$ cat src/rtl/freq_meter.sv
// Input-capture frequency meter: measures period, high time and rising-edge count of an async square wave.
// Optional high-time measurement is built when FREQ_METER_DUTY_EN is defined.
module freq_meter #(
    parameter int unsigned SYNC_STAGES     = 2,
    parameter logic [31:0] DEFAULT_TIMEOUT = 32'd50_000_000
) (
    input  logic        clk,
    input  logic        rst,
    input  logic        clk_cpu,
    input  logic [31:2] Addr,
    input  logic [31:0] Din,
    input  logic        WE,
    output logic [31:0] Dout,
    input  logic        sig,
    output logic        irq
);

    localparam int unsigned DW = 32;
    localparam int unsigned AW = 3;

    typedef enum logic [1:0] {IDLE, ARM, MEAS} state_t;

    state_t              state_q, state_d;
    logic [SYNC_STAGES-1:0] sync_q;
    logic                sig_q;
    logic                clk_cpu_q;
    logic [1:0]          ctrl_q;
    logic [DW-1:0]       period_q, edges_q, timeout_q, cnt_q, high_rd;
    logic                valid_q, tmo_q, new_q;

    logic [AW-1:0]       addr;
    logic                wr, ctrl_wr, timeout_wr, status_wr;
    logic                rise, tmo_hit;
    logic [DW-1:0]       cnt_inc;
    logic                rearm, stop, arm_rise, meas_rise, tmo_fire;
    logic                unused_addr;

    assign addr        = Addr[4:2];
    assign unused_addr = &{1'b0, Addr[31:5]};

    // One commit per slow-clock rising edge seen in the clk domain
    assign wr         = WE & clk_cpu & ~clk_cpu_q;
    assign ctrl_wr    = wr && (addr == AW'(0));
    assign timeout_wr = wr && (addr == AW'(4));
    assign status_wr  = wr && (addr == AW'(5));

    assign rise    = sync_q[SYNC_STAGES-1] & ~sig_q;
    assign cnt_inc = (cnt_q == '1) ? cnt_q : cnt_q + DW'(1);
    assign tmo_hit = (timeout_q != '0) &&
                     (({1'b0, cnt_q} + 33'd1) == {1'b0, timeout_q});

    // Input synchronizer and edge register
    always_ff @(posedge clk) begin
        if (rst) begin
            sync_q    <= '0;
            sig_q     <= 1'b0;
            clk_cpu_q <= 1'b0;
        end else begin
            sync_q    <= {sync_q[SYNC_STAGES-2:0], sig};
            sig_q     <= sync_q[SYNC_STAGES-1];
            clk_cpu_q <= clk_cpu;
        end
    end

    always_ff @(posedge clk) begin
        if (rst) state_q <= IDLE;
        else     state_q <= state_d;
    end

    // CTRL writes take priority over rise and timeout events
    always_comb begin
        state_d   = state_q;
        rearm     = 1'b0;
        stop      = 1'b0;
        arm_rise  = 1'b0;
        meas_rise = 1'b0;
        tmo_fire  = 1'b0;
        if (ctrl_wr) begin
            if (Din[0]) begin
                rearm   = 1'b1;
                state_d = ARM;
            end else begin
                stop    = 1'b1;
                state_d = IDLE;
            end
        end else begin
            case (state_q)
                ARM: begin
                    if (rise) begin
                        arm_rise = 1'b1;
                        state_d  = MEAS;
                    end else if (tmo_hit) begin
                        tmo_fire = 1'b1;
                    end
                end
                MEAS: begin
                    if (rise) begin
                        meas_rise = 1'b1;
                    end else if (tmo_hit) begin
                        tmo_fire = 1'b1;
                        state_d  = ARM;
                    end
                end
                default: ;
            endcase
        end
    end

    always_ff @(posedge clk) begin
        if (rst) begin
            ctrl_q    <= '0;
            timeout_q <= DEFAULT_TIMEOUT;
            period_q  <= '0;
            edges_q   <= '0;
            cnt_q     <= '0;
            valid_q   <= 1'b0;
            tmo_q     <= 1'b0;
            new_q     <= 1'b0;
        end else begin
            if (ctrl_wr)    ctrl_q    <= Din[1:0];
            if (timeout_wr) timeout_q <= Din;

            if (rearm || arm_rise || meas_rise || tmo_fire) cnt_q <= '0;
            else if (state_q != IDLE && !stop)              cnt_q <= cnt_inc;

            if (rearm)                      edges_q <= '0;
            else if (arm_rise || meas_rise) edges_q <= edges_q + DW'(1);

            if (meas_rise) period_q <= cnt_inc;

            if (rearm || tmo_fire) valid_q <= 1'b0;
            else if (meas_rise)    valid_q <= 1'b1;

            // Hardware set beats a same-cycle W1C
            if (rearm)                       new_q <= 1'b0;
            else if (meas_rise)              new_q <= 1'b1;
            else if (status_wr && Din[2])    new_q <= 1'b0;

            if (rearm)                       tmo_q <= 1'b0;
            else if (tmo_fire)               tmo_q <= 1'b1;
            else if (status_wr && Din[1])    tmo_q <= 1'b0;
        end
    end

`ifdef FREQ_METER_DUTY_EN
    logic          fall;
    logic          fall_seen_q;
    logic [DW-1:0] hi_lat_q, high_q;

    assign fall = ~sync_q[SYNC_STAGES-1] & sig_q;

    // A period with no observed fall reports HIGH equal to PERIOD
    always_ff @(posedge clk) begin
        if (rst) begin
            fall_seen_q <= 1'b0;
            hi_lat_q    <= '0;
            high_q      <= '0;
        end else begin
            if (rearm || arm_rise || meas_rise)  fall_seen_q <= 1'b0;
            else if (fall && state_q != IDLE)    fall_seen_q <= 1'b1;
            if (fall && state_q != IDLE) hi_lat_q <= cnt_inc;
            if (meas_rise) high_q <= fall_seen_q ? hi_lat_q : cnt_inc;
        end
    end

    assign high_rd = high_q;
`else
    assign high_rd = '0;
`endif

    always_comb begin
        Dout = '0;
        case (addr)
            AW'(0): Dout = {30'b0, ctrl_q};
            AW'(1): Dout = period_q;
            AW'(2): Dout = high_rd;
            AW'(3): Dout = edges_q;
            AW'(4): Dout = timeout_q;
            AW'(5): Dout = {29'b0, new_q, tmo_q, valid_q};
            default: Dout = '0;
        endcase
    end

    assign irq = ctrl_q[1] & new_q;

endmodule

$ cat config.mk
export PLATFORM = asap7
export DESIGN_NAME = freq_meter
export DESIGN_NICKNAME = d
export VERILOG_FILES = /design/src/rtl/freq_meter.sv
export SDC_FILE = /design/constraint.sdc
export NUM_CORES = 1
export LEC_CHECK = 0
export BUFFER_PORTS_ARGS = -buffer_cell BUFx2_ASAP7_75t_R
export CAP_MARGIN = 20
export CORE_UTILIZATION = 55
export CORNER = BC
export DETAILED_ROUTE_END_ITERATION = 7
export PLACE_DENSITY = 0.89
export SLEW_MARGIN = 20
export SYNTH_ARGS = -nofsm -noshare
export SYNTH_HDL_FRONTEND = slang
export SYNTH_SLANG_ARGS = --single-unit
$ cat constraint.sdc
# times in ps, capacitances in fF
create_clock -name clk -period 425 [get_ports clk]
set_input_delay 63.75 -clock clk [delete_from_list [all_inputs] [get_ports clk]]
set_output_delay 63.75 -clock clk [all_outputs]
set_load 1 [all_outputs]
Word-level counts from Yosys, hierarchy flattened
Index checks and enable logic that the tools add are counted.
Widths: inputs -> output; s select.
{"block": "totals", "ff_bits": 139, "input_bits": 67, "out_inout_bits": 33}
{"block": "classes", "n_addsub": 3, "n_eq_ne": 11, "muxes": 25, "bitwise_logic": 6, "n_reduce_logical": 24}
{"cell": "$pmux 32 s5", "count": 1}
{"cell": "$add 32x1->32 const B", "count": 2}
{"cell": "$add 32x1->33 const B", "count": 1}
{"cell": "$eq 33x32->1", "count": 1}
{"cell": "$eq 32x32->1 const B", "count": 1}
{"cell": "$mux 32", "count": 1}
{"cell": "$reduce_bool 32->1", "count": 1}
{"cell": "$mux 1", "count": 18}
{"cell": "$ne 3x3->1 const B", "count": 3}
{"cell": "$mux 2", "count": 4}
{"cell": "$reduce_or 2->1", "count": 4}
{"cell": "$logic_and 1x1->1", "count": 7}
{"cell": "$eq 3x3->1 const B", "count": 2}
{"cell": "$reduce_bool 2->1", "count": 3}
{"cell": "$logic_or 1x1->1", "count": 5}
{"cell": "$and 1x1->1", "count": 4}
{"cell": "$pmux 2 s2", "count": 1}
{"cell": "$reduce_and 4->1", "count": 1}
{"cell": "$eq 3x1->1 const B", "count": 1}
{"cell": "$eq 3x2->1 const B", "count": 1}
{"cell": "$logic_not 3->1", "count": 1}
{"cell": "$reduce_bool 3->1", "count": 1}
{"cell": "$eq 2x1->1 const B", "count": 1}
{"cell": "$eq 2x2->1 const B", "count": 1}
{"cell": "other kinds (2)", "count": 3}

Longest topological paths before layout
Gate-level depths: netlist of the first run.
{"block": "depth", "word_depth": 9, "depth_mapped": 12}

Worst setup path before layout of the first run
OpenSTA, ideal clock, no wires.
{"block": "synth_timing", "path_type": "reg-to-reg", "startpoint": "register cnt_q[11]", "endpoint": "register cnt_q[12]", "setup_ps": 10.2, "arrival_time_ps": 323.9, "required_ps": 414.8, "setup_slack_ps": 90.9, "stages_incl_launch_ff": 10, "period_less_slack_ps": 334.1, "cell_sequence": "DFFHQNx1 > OR5x2 > OR4x1 > BUFx6f > NOR2x2 > XNOR2x2 > XNOR2x2 > OR5x1 > OR5x2 > OA211x2"}
{"block": "synth_between", "elab_chain_cells": 9}
{"item": "from (decl)", "line_no": "28", "source": "logic [DW-1:0] period_q, edges_q, timeout_q, cnt_q, high_rd;"}
{"item": "from (signal assigned)", "line_no": "124", "source": "else if (state_q != IDLE && !stop) cnt_q <= cnt_inc;"}
{"item": "$add 32x1->33", "line_no": "50", "source": "(({1'b0, cnt_q} + 33'd1) == {1'b0, timeout_q});"}
{"item": "$eq 33x32->1", "line_no": "50"}
{"item": "$logic_and 1x1->1", "line_no": "49", "source": "assign tmo_hit = (timeout_q != '0) &&"}
{"item": "$mux 1", "line_no": "92, 99"}
{"item": "$mux 1", "line_no": "97", "source": "if (rise) begin"}
{"item": "$mux 1"}
{"item": "$mux 1", "line_no": "78", "source": "if (ctrl_wr) begin"}
{"item": "$logic_or 1x1->1", "line_no": "123", "source": "if (rearm || arm_rise || meas_rise || tmo_fire) cnt_q <= '0;"}
{"item": "$reduce_or 2->1 (no line)"}
Several ways; a longest one is shown, not always the timed one.
A chain may end at the register's enable or synchronous reset.

Final worst setup path of the first run
{"block": "layout_timing", "startpoint": "register cnt_q[12]", "endpoint": "register cnt_q[27]"}
The elaborated chain is that of the path after synthesis.

==> results of run 1 <==
## per-layer routing
metal	share of wire (%)	routed length [um]	vias to the layer above	global-route usage (%)
M1	-	-	3568	-
M2	35	1010	5138	28.3
M3	50	1440	808	24.8
M4	13	388	74	3.36
M5	1.9	55	4	2.41
M6	0.17	5	0	0
M7	0	0	-	0
## sequential cells by signal (all words and copies together) (netlist names), 2 cells and up
signal	flops
cnt_q	32
state_q	2
edges_q	32
timeout_q	32
period_q	32
sync_q	2
ctrl_q	2
## cells in the final DEF, fill, tap and decap left out, drive strengths merged, types with 27 or more instances in the layout
| master | instances |
|---|---|
| OAI21 | 28 |
| OR4 | 28 |
| NAND2 | 79 |
| OAI22 | 30 |
| AO21 | 81 |
| OA211 | 51 |
| OR3 | 68 |
| OR2 | 34 |
| AND3 | 65 |
| INV | 63 |
| BUF | 121 |
| AND2 | 56 |
| DFFHQN | 139 |
| NOR2 | 27 |
## worst min path at each step
stage | from | endpoint
after CTS | sig | sync_q[0]$_SDFF_PP0_
final | sig | sync_q[0]$_SDFF_PP0_
after global routing | sig | sync_q[0]$_SDFF_PP0_
after detailed placement | sync_q[0]$_SDFF_PP0_ | sync_q[1]$_SDFF_PP0_
after floorplan | sync_q[0]$_SDFF_PP0_ | sync_q[1]$_SDFF_PP0_
after global placement | sync_q[0]$_SDFF_PP0_ | sync_q[1]$_SDFF_PP0_
## cells in the mapped netlist, drive strengths merged, types with 27 or more instances
library cell	number
OAI21	28
DFFHQN	139
AND3	65
OAI22	30
AO21	81
OA211	51
OR3	68
OR4	28
NOR2	27
NAND2	79
BUF	72
INV	57
AND2	56
OR2	34
## cells by family (layout without fill, tap and decap cells)
| logic type | after synthesis | after routing |
|---|---|---|
| AOI/OAI and AO/OA | 261 | 261 |
| xor gates and xnor gates | 33 | 33 |
| buffers and inverters | 129 | 184 |
| DFF | 139 | 139 |
| and+or+nand+nor | 409 | 409 |
## power by group
part	total, uW	leakage (uW)	switching (uW)	internal [uW]
logic	93.6	0.0615	50.2	43.3
registers	509	0.0224	7.54	501
clock network	572	0.00547	212	360
## through the flow
step | worst slack (ps) | utilization [%] | instance area (um2) | hold WS [ps] | instances
final | 30.1 | 60.6 | 135 | 13.7 | 1136
after floorplan | 90.9 | - | 124 | 32.8 | 971
after global routing | 26.2 | 60.6 | 135 | 11.0 | 1136
after CTS | 38.5 | 60.6 | 135 | 12.5 | 1136
after detailed placement | 37.9 | 57.9 | 129 | 34.0 | 1105
after global placement | 39.1 | 57.9 | 129 | 33.2 | 1105
## area by class of cell
class / instances / area (um2) / area share, %
Multi-Input combinational cell: 703 / 74.9 / 55.7
Sequential cell: 139 / 40.5 / 30.1
Timing Repair Buffer: 96 / 7.58 / 5.64
Clock buffer: 25 / 5.34 / 3.97
Tap cell: 110 / 3.21 / 2.38
Inverter: 57 / 2.49 / 1.85
Clock inverter: 6 / 0.496 / 0.369
==> out/metrics.cfg, run 1 <==
[run_status]
status = complete, no violations

[logic_synthesis]
synth_cells = 971
synth-warning-count = 1
ys_ff_latch = 139
synth-simple-area-share_pct = 31.2
synthAdderAreaFrac_pct = 0
synth_cell_types = 44
synth_top_area_cell = DFFHQNx1
synth-main-ff-cell = DFFHQNx1
ys_seq_area_share_pct = 32.7
netlist_area_um2 = 124
synth_xor_area_share_pct = 4.29
synth_top_area_share_pct = 32.7
async_flop_share_pct = 0
synth_comb_area_leader = simple AND/OR/NAND/NOR gates
yosys-top-cells-area = DFFHQNx1, AO21x1, NAND2x1
synth.avg_cell_area_um2 = 0.128
synth_nets = 1038
synth-compound-area-share_pct = 24.9

[critical_path]
cp.required_ps = 484
cp-startpoint = cnt_q[12]$_SDFFE_PP0P_
criticalPathCategory = reg -> reg
cp_max_fo = 15
r2r_setup_slack_ps = 30
path_delay_family = simple AND/OR/NAND/NOR gates
endpoint = cnt_q[27]$_SDFFE_PP0P_
endpoint_kind = flop
r2r_cells = 9
r2r-end = cnt_q[27]$_SDFFE_PP0P_
cp_slowest_cell = OR5x2
path_cells = OR5x2 > OR4x1 > NOR2x2 > XNOR2x2 > XNOR2x2 > OR5x1 > OR5x2 > BUFx6f > AND4x2
crit_buf_inv = 1
cpPeakStageDelay_ps = 60
cp-start-kind = flop
path_depth = 9
reg2reg_from = cnt_q[12]$_SDFFE_PP0P_
cp.arrival_ps = 453

[sta]
fmax_mhz = 2530
hold_viol = 0
slew_headroom_pct = 57.8
finalSetupTns_ps = 0
finalSetupViolations = 0
drv_slew = 0
period_share_pct = 92.9
layout_min_cycle_time_ps = 395
rsz0062_at_grt = no
tightest_slew_ps = 135
fin_skew_ps = 4.58

[cts]
path_clk_slew_ps = 12
cts.sinks = 139
cts_buffer_depth = 2
ctsHoldBuffers = 0
clk_latency_ps = 64
cts-root-buf = BUFx4
cts_buffers = 17
cts_tree = done
cts-resized-gates = 0
postCtsSetupRepairBufs = 0
htreeDepth = 4

[die]
ioPinCount = 100
fp.dieArea_um2 = 290
core_um2 = 222
die_h_um = 17.0
rows = 55
start_util_pct = 55.9
die_x_um = 17.0

[drt]
drt-initial-drc-count = 303
ant_nets = 0
drc = 0
firstDrtPassIters = 4
vias = 9592
via_per_inst = 8.44
wirelength_mm = 2.90
wire_per_inst_um = 2.55

[finish]
drive_above_1_share_pct = 36.3
nets = 1081
antenna_cells = 0
syn2layout_area_growth_pct = 8.41
fillerInstances = 1038

[hold_path]
hold_path.class = in -> reg
holdPathStages = 2

[grt]
grt_overflow = 0
first_global_vias = 8295
grt_pass1_wl_mm = 4.40
grt_max_degree = 46
grt_usage_pct = 12.1

[power]
power.density_nw_per_um2 = 8730
peakVddDrop_v = 0.00373
finalPower_uw = 1170
power.leakage_uw = 0.0894

[placement]
gp_congestion = 0.633
io_buffers = 72
dp_hpwl_mm = 2.07

[flow_run]
drv_cap = 0

(Power assumes the default switching activity.)
==> run 2: changes to the inputs <==
==> constraint.sdc (replaced) <==
# times in ps, capacitances in fF
create_clock -name clk -period 425 [get_ports clk]
set_input_delay 63.75 -clock clk [delete_from_list [all_inputs] [get_ports clk]]
set_output_delay 63.75 -clock clk [all_outputs]
set_load 10 [all_outputs]
==> run 2 against run 1 <==
Compared with the run above:
- maximum frequency increased by 0.57%
- wire length increased by 2.2%
- sequential power about the same
- die area unchanged
- sequential share of layout area decreased by 0.15 points
- flip-flop and latch count unchanged
- clock skew increased by 0.059 ps
- first-iteration DRC count increased by 11%
- combinational power increased by 18%
- clock power increased by 8.7%
- critical path depth unchanged
- clock-buffer cell count increased by 2
==> out/metrics.cfg, run 2 (synthesis results as in run 1) <==
[run_status]
status = complete, no violations

[cts]
postCtsSetupRepairBufs = 0  ; unchanged
htreeDepth = 4  ; unchanged
cts_tree = done
cts.sinks = 139  ; unchanged
cts_buffers = 17  ; unchanged
ctsHoldBuffers = 0  ; unchanged
cts_buffer_depth = 2  ; unchanged
path_clk_slew_ps = 12  ; about the same
cts-resized-gates = 0  ; unchanged
cts-root-buf = BUFx4
clk_latency_ps = 64  ; about the same

[drt]
drc = 0  ; unchanged
via_per_inst = 8.51  ; +0.80%
wire_per_inst_um = 2.61  ; +2.2%
ant_nets = 0  ; unchanged
firstDrtPassIters = 4  ; unchanged
drt-initial-drc-count = 337  ; +11%
wirelength_mm = 2.97  ; +2.2%
vias = 9677  ; +0.89%

[finish]
final_cell_mix = DFFHQNx1, AO21x1, NAND2x1, BUFx2, OR3x1
drive_above_1_share_pct = 36.3  ; +0.062 points
final_area_um2 = 135  ; +0.51%
syn2layout_area_growth_pct = 8.97
final_util_pct = 60.9  ; +0.31 points
final_common_cell = DFFHQNx1
nets = 1082  ; +0.093%
antenna_cells = 0  ; unchanged

[die]
die_x_um = 17.0  ; unchanged
start_util_pct = 55.9  ; unchanged
core_um2 = 222  ; unchanged
die_h_um = 17.0  ; unchanged
fp.dieArea_um2 = 290  ; unchanged
rows = 55  ; unchanged
ioPinCount = 100  ; unchanged

[placement]
io_buffers = 72  ; unchanged
place_area_um2 = 129  ; about the same
dp_hpwl_mm = 2.12  ; +2.3%
gp_congestion = 0.629  ; -0.63%

[power]
peakVddDrop_v = 0.00408  ; +9.4%
power.leakage_uw = 0.0902  ; +0.89%
power.density_nw_per_um2 = 9180  ; +5.1%

[sta]
finalSetupViolations = 0  ; unchanged
fmax_mhz = 2550  ; +0.57%
layout_min_cycle_time_ps = 393  ; -2.25 ps
rsz0062_at_grt = no
hold_viol = 0  ; unchanged
finalSetupTns_ps = 0  ; unchanged
period_share_pct = 92.4  ; -0.53 points
drv_slew = 0  ; unchanged
fin_skew_ps = 4.64  ; +0.0592 ps
slew_headroom_pct = 58.3  ; +0.51 points
tightest_slew_ps = 133  ; -1.62 ps

[critical_path]
cp-start-kind = flop
cp_slowest_cell = OR5x2
r2r_setup_slack_ps = 32  ; +2 ps
cp.required_ps = 481  ; -2 ps
crit_buf_inv = 1  ; unchanged
path_delay_family = simple AND/OR/NAND/NOR gates
path_cells = OR5x2 > OR4x1 > NOR2x2 > XNOR2x2 > XNOR2x2 > OR5x1 > OR5x2 > BUFx3 > AND2x4
cp_max_fo = 13  ; -2
cpPeakStageDelay_ps = 56  ; -4 ps
endpoint_kind = flop
cp.arrival_ps = 449  ; -4 ps
criticalPathCategory = reg -> reg

[grt]
first_global_vias = 8606  ; +3.7%
use_m4_pct = 3.41  ; +0.055 points
use_m3_pct = 25.4  ; +0.64 points
top_usage_layer = M2
gr-usage-m2_pct = 28.3  ; about the same
grt_usage_pct = 12.4  ; +0.28 points
grt_pass1_wl_mm = 4.51  ; +2.4%
grt_max_degree = 39  ; -15%
grt_overflow = 0  ; unchanged

[flow_run]
drv_cap = 0  ; unchanged

[hold_path]
hold_path.class = in -> reg

[run 2: through the flow]
| stage | power [uW] | hold WS (ps) | instances | setup WS, ps |
|---|---|---|---|---|
| after floorplan | 611 | 32.8 | 971 | 90.9 |
| after global placement | 631 | 33.2 | 1106 | 41.5 |
| after detailed placement | 632 | 33.7 | 1106 | 41.7 |
| after CTS | 1240 | 12.8 | 1137 | 37.9 |
| after global routing | 1260 | 11.6 | 1137 | 28.8 |
| final | 1240 | 13.4 | 1137 | 32.3 |
[run 2: cell type report]
type	count	area, um2
Inverter	57	2.49
Fill cell	1054	86.9
Tap cell	110	3.21
Timing Repair Buffer	97	7.67
Multi-Input combinational cell	703	74.9
Clock inverter	4	0.350
Sequential cell	139	40.5
Clock buffer	27	6.08
[run 2: worst paths after layout]
path                           from  cells after the start               endpoint
max          cnt_q[12]$_SDFFE_PP0P_                      9  cnt_q[7]$_SDFFE_PP0P_
min                             sig                      2   sync_q[0]$_SDFF_PP0_
max reg2reg  cnt_q[12]$_SDFFE_PP0P_                      9  cnt_q[7]$_SDFFE_PP0P_
min reg2reg    sync_q[0]$_SDFF_PP0_                      1   sync_q[1]$_SDFF_PP0_
[run 2: report_power, final]
| part | internal (uW) | total, uW | switching [uW] |
|---|---|---|---|
| logic | 43.6 | 110 | 66.0 |
| clock network | 412 | 622 | 210 |
| registers | 501 | 509 | 7.64 |
[run 2: worst reg2reg max path, delay by kind of cell (launching register included)]
kind	cells	stage delay (ps)
xor gates and xnor gates	2	55
buffers and inverters	1	31
DFF	1	50
and+or+nand+nor	6	251
[run 2: metal layers]
metal  wire (um)  vias to the layer above
M7             0                        -
M6             3                        0
M5            88                       10
M4           408                       84
M3          1470                      824
M2           989                     5189
M1             -                     3570
==> run 3: changes to the inputs <==
--- a/config.mk
+++ b/config.mk
@@ -7,10 +7,12 @@
 export LEC_CHECK = 0
 export BUFFER_PORTS_ARGS = -buffer_cell BUFx2_ASAP7_75t_R
 export CAP_MARGIN = 20
-export CORE_UTILIZATION = 55
+export CELL_PAD_IN_SITES_DETAIL_PLACEMENT = 1
+export CELL_PAD_IN_SITES_GLOBAL_PLACEMENT = 1
+export CORE_UTILIZATION = 48
 export CORNER = BC
 export DETAILED_ROUTE_END_ITERATION = 7
-export PLACE_DENSITY = 0.89
+export PLACE_DENSITY = 0.95
 export SLEW_MARGIN = 20
 export SYNTH_ARGS = -nofsm -noshare
 export SYNTH_HDL_FRONTEND = slang
==> run 3 against run 2 <==
Compared with the run above:
- clock-buffer cell count down 5
- combinational power about the same
- wire length increased by 11%
- utilization is 8.2 points lower
- worst hold slack worse by 0.40 ps
- clock skew shrank 0.21 ps
- flip-flop and latch count unchanged
- via count up 0.93%
- global-route usage shrank 0.22 points
- die area is 13% higher
- worst setup slack got worse by 2.5 ps
- maximum frequency fell by 0.64%
- largest cell class unchanged
- largest power group unchanged
==> out/metrics.cfg, run 3 (synthesis results as in run 1) <==
[sta]
fin_skew_ps = 4.43  ; -0.209 ps
hold_viol = 0  ; unchanged
slew_headroom_pct = 57.8  ; -0.54 points
drv_slew = 0  ; unchanged
finalSetupTns_ps = 0  ; unchanged
fin_worst_hold_slack_ps = 13.0  ; -0.398 ps
layout_min_cycle_time_ps = 395  ; +2.52 ps
fmax_mhz = 2530  ; -0.64%
rsz0062_at_grt = no
period_share_pct = 93.0  ; +0.59 points
tightest_slew_ps = 135  ; +1.73 ps
finalSetupViolations = 0  ; unchanged
fin_ws_ps = 29.8  ; -2.52 ps

[die]
core_um2 = 255  ; +15%
start_util_pct = 48.6  ; -7.3 points
ioPinCount = 100  ; unchanged
rows = 59  ; +7.3%
fp.dieArea_um2 = 327  ; +13%
die_x_um = 18.1  ; +6.2%
die_h_um = 18.1  ; +6.2%

[drt]
vias = 9767  ; +0.93%
firstDrtPassIters = 4  ; unchanged
wirelength_mm = 3.29  ; +11%
drc = 0  ; unchanged
via_per_inst = 8.54  ; +0.31%
drt-initial-drc-count = 237  ; -30%
wire_per_inst_um = 2.88  ; +10%
ant_nets = 0  ; unchanged

[placement]
dp_hpwl_mm = 2.37  ; +12%
gp_congestion = 0.630  ; +0.22%
pre_cts_slack_ps = 40.7  ; -1.01 ps
io_buffers = 72  ; unchanged

[critical_path]
cp.required_ps = 484  ; +3 ps
cp-start-kind = flop
cp.arrival_ps = 455  ; +6 ps
cp_slowest_cell = OR4x1
criticalPathCategory = reg -> reg
endpoint_kind = flop
path_delay_family = simple AND/OR/NAND/NOR gates
path_cells = OR5x2 > OR4x1 > NOR2x2 > XNOR2x2 > XNOR2x2 > OR5x1 > OR5x2 > BUFx3 > AND3x2
cpPeakStageDelay_ps = 55  ; about the same
cp_max_fo = 19  ; +6
crit_buf_inv = 1  ; unchanged

[cts]
clk_latency_ps = 64  ; about the same
ctsHoldBuffers = 0  ; unchanged
cts_buffer_depth = 2  ; unchanged
cts_buffers = 17  ; unchanged
htreeDepth = 4  ; unchanged
cts.sinks = 139  ; unchanged
path_clk_slew_ps = 13  ; about the same
cts_tree = done
postCtsSetupRepairBufs = 0  ; unchanged
cts-resized-gates = 0  ; unchanged
cts-root-buf = BUFx4

[power]
power.density_nw_per_um2 = 8720  ; -5.0%
peakVddDrop_v = 0.00350  ; -14%
power.leakage_uw = 0.0889  ; -1.5%

[finish]
antenna_cells = 0  ; unchanged
final_common_cell = DFFHQNx1
final_cell_mix = DFFHQNx1, AO21x1, NAND2x1, BUFx2, OR3x1
multi_input_area_um2 = 74.9  ; unchanged
final_util_pct = 52.6  ; -8.2 points
drive_above_1_share_pct = 36.3  ; -0.062 points
nets = 1081  ; -0.092%
syn2layout_area_growth_pct = 8.39
regArea_um2 = 40.5  ; unchanged
fillerInstances = 1713  ; +63%

[grt]
grt_pass1_wl_mm = 4.97  ; +10%
grt_max_degree = 36  ; -7.7%
grt_overflow = 0  ; unchanged
first_global_vias = 9022  ; +4.8%
grt_usage_pct = 12.2  ; -0.22 points

[flow_run]
drv_cap = 0  ; unchanged

[hold_path]
hold_path.class = in -> reg

[run_status]
status = complete, no violations

[run 3: through the flow]
| stage | cell area (um2) | total power, uW | instances |
|---|---|---|---|
| after floorplan | 124 | 611 | 971 |
| after global placement | 129 | 633 | 1113 |
| after detailed placement | 129 | 634 | 1113 |
| after CTS | 134 | 1170 | 1144 |
| after global routing | 134 | 1190 | 1144 |
| final | 134 | 1170 | 1144 |
[run 3: worst paths after layout]
path	startpoint	end	slack, ps	cells past startpoint
worst max-delay path	cnt_q[11]$_SDFFE_PP0P_	cnt_q[30]$_SDFFE_PP0P_	30	9
worst min-delay path	sig	sync_q[0]$_SDFF_PP0_	13	2
worst max register to register	cnt_q[11]$_SDFFE_PP0P_	cnt_q[30]$_SDFFE_PP0P_	30	9
worst min register to register	sync_q[0]$_SDFF_PP0_	sync_q[1]$_SDFF_PP0_	31	1
[run 3: power by group]
part | internal [uW] | leakage (uW) | switching [uW]
Sequential | 500 | 0.0224 | 7.70
Combinational | 44.1 | 0.0613 | 67.4
Clock | 325 | 0.00520 | 228
[run 3: worst reg2reg max path: stages, from the launching register on]
cell	delay, ps
DFFHQNx1	54
OR5x2	55
OR4x1	56
NOR2x2	31
XNOR2x2	30
XNOR2x2	25
OR5x1	38
OR5x2	46
BUFx3	27
AND3x2	29
[run 3: layout make-up]
| cell class | count | share of cell area [%] |
|---|---|---|
| multi-input cells | 703 | 55.7 |
| flip-flops and latches | 139 | 30.1 |
| repair buffers | 96 | 5.64 |
| clock buffers | 22 | 3.47 |
| well taps | 118 | 2.56 |
| inverters | 57 | 1.85 |
| clock inverters | 9 | 0.672 |
[run 3: metal layers]
layer / track usage, % / wire [um] / vias up
M4: 2.78 / 356 / 70
M7: 0 / 0 / -
M1: - / - / 3568
M5: 2.44 / 66 / 2
M6: 0 / 6 / 0
M3: 25.8 / 1680 / 734
M2: 27.9 / 1190 / 5393
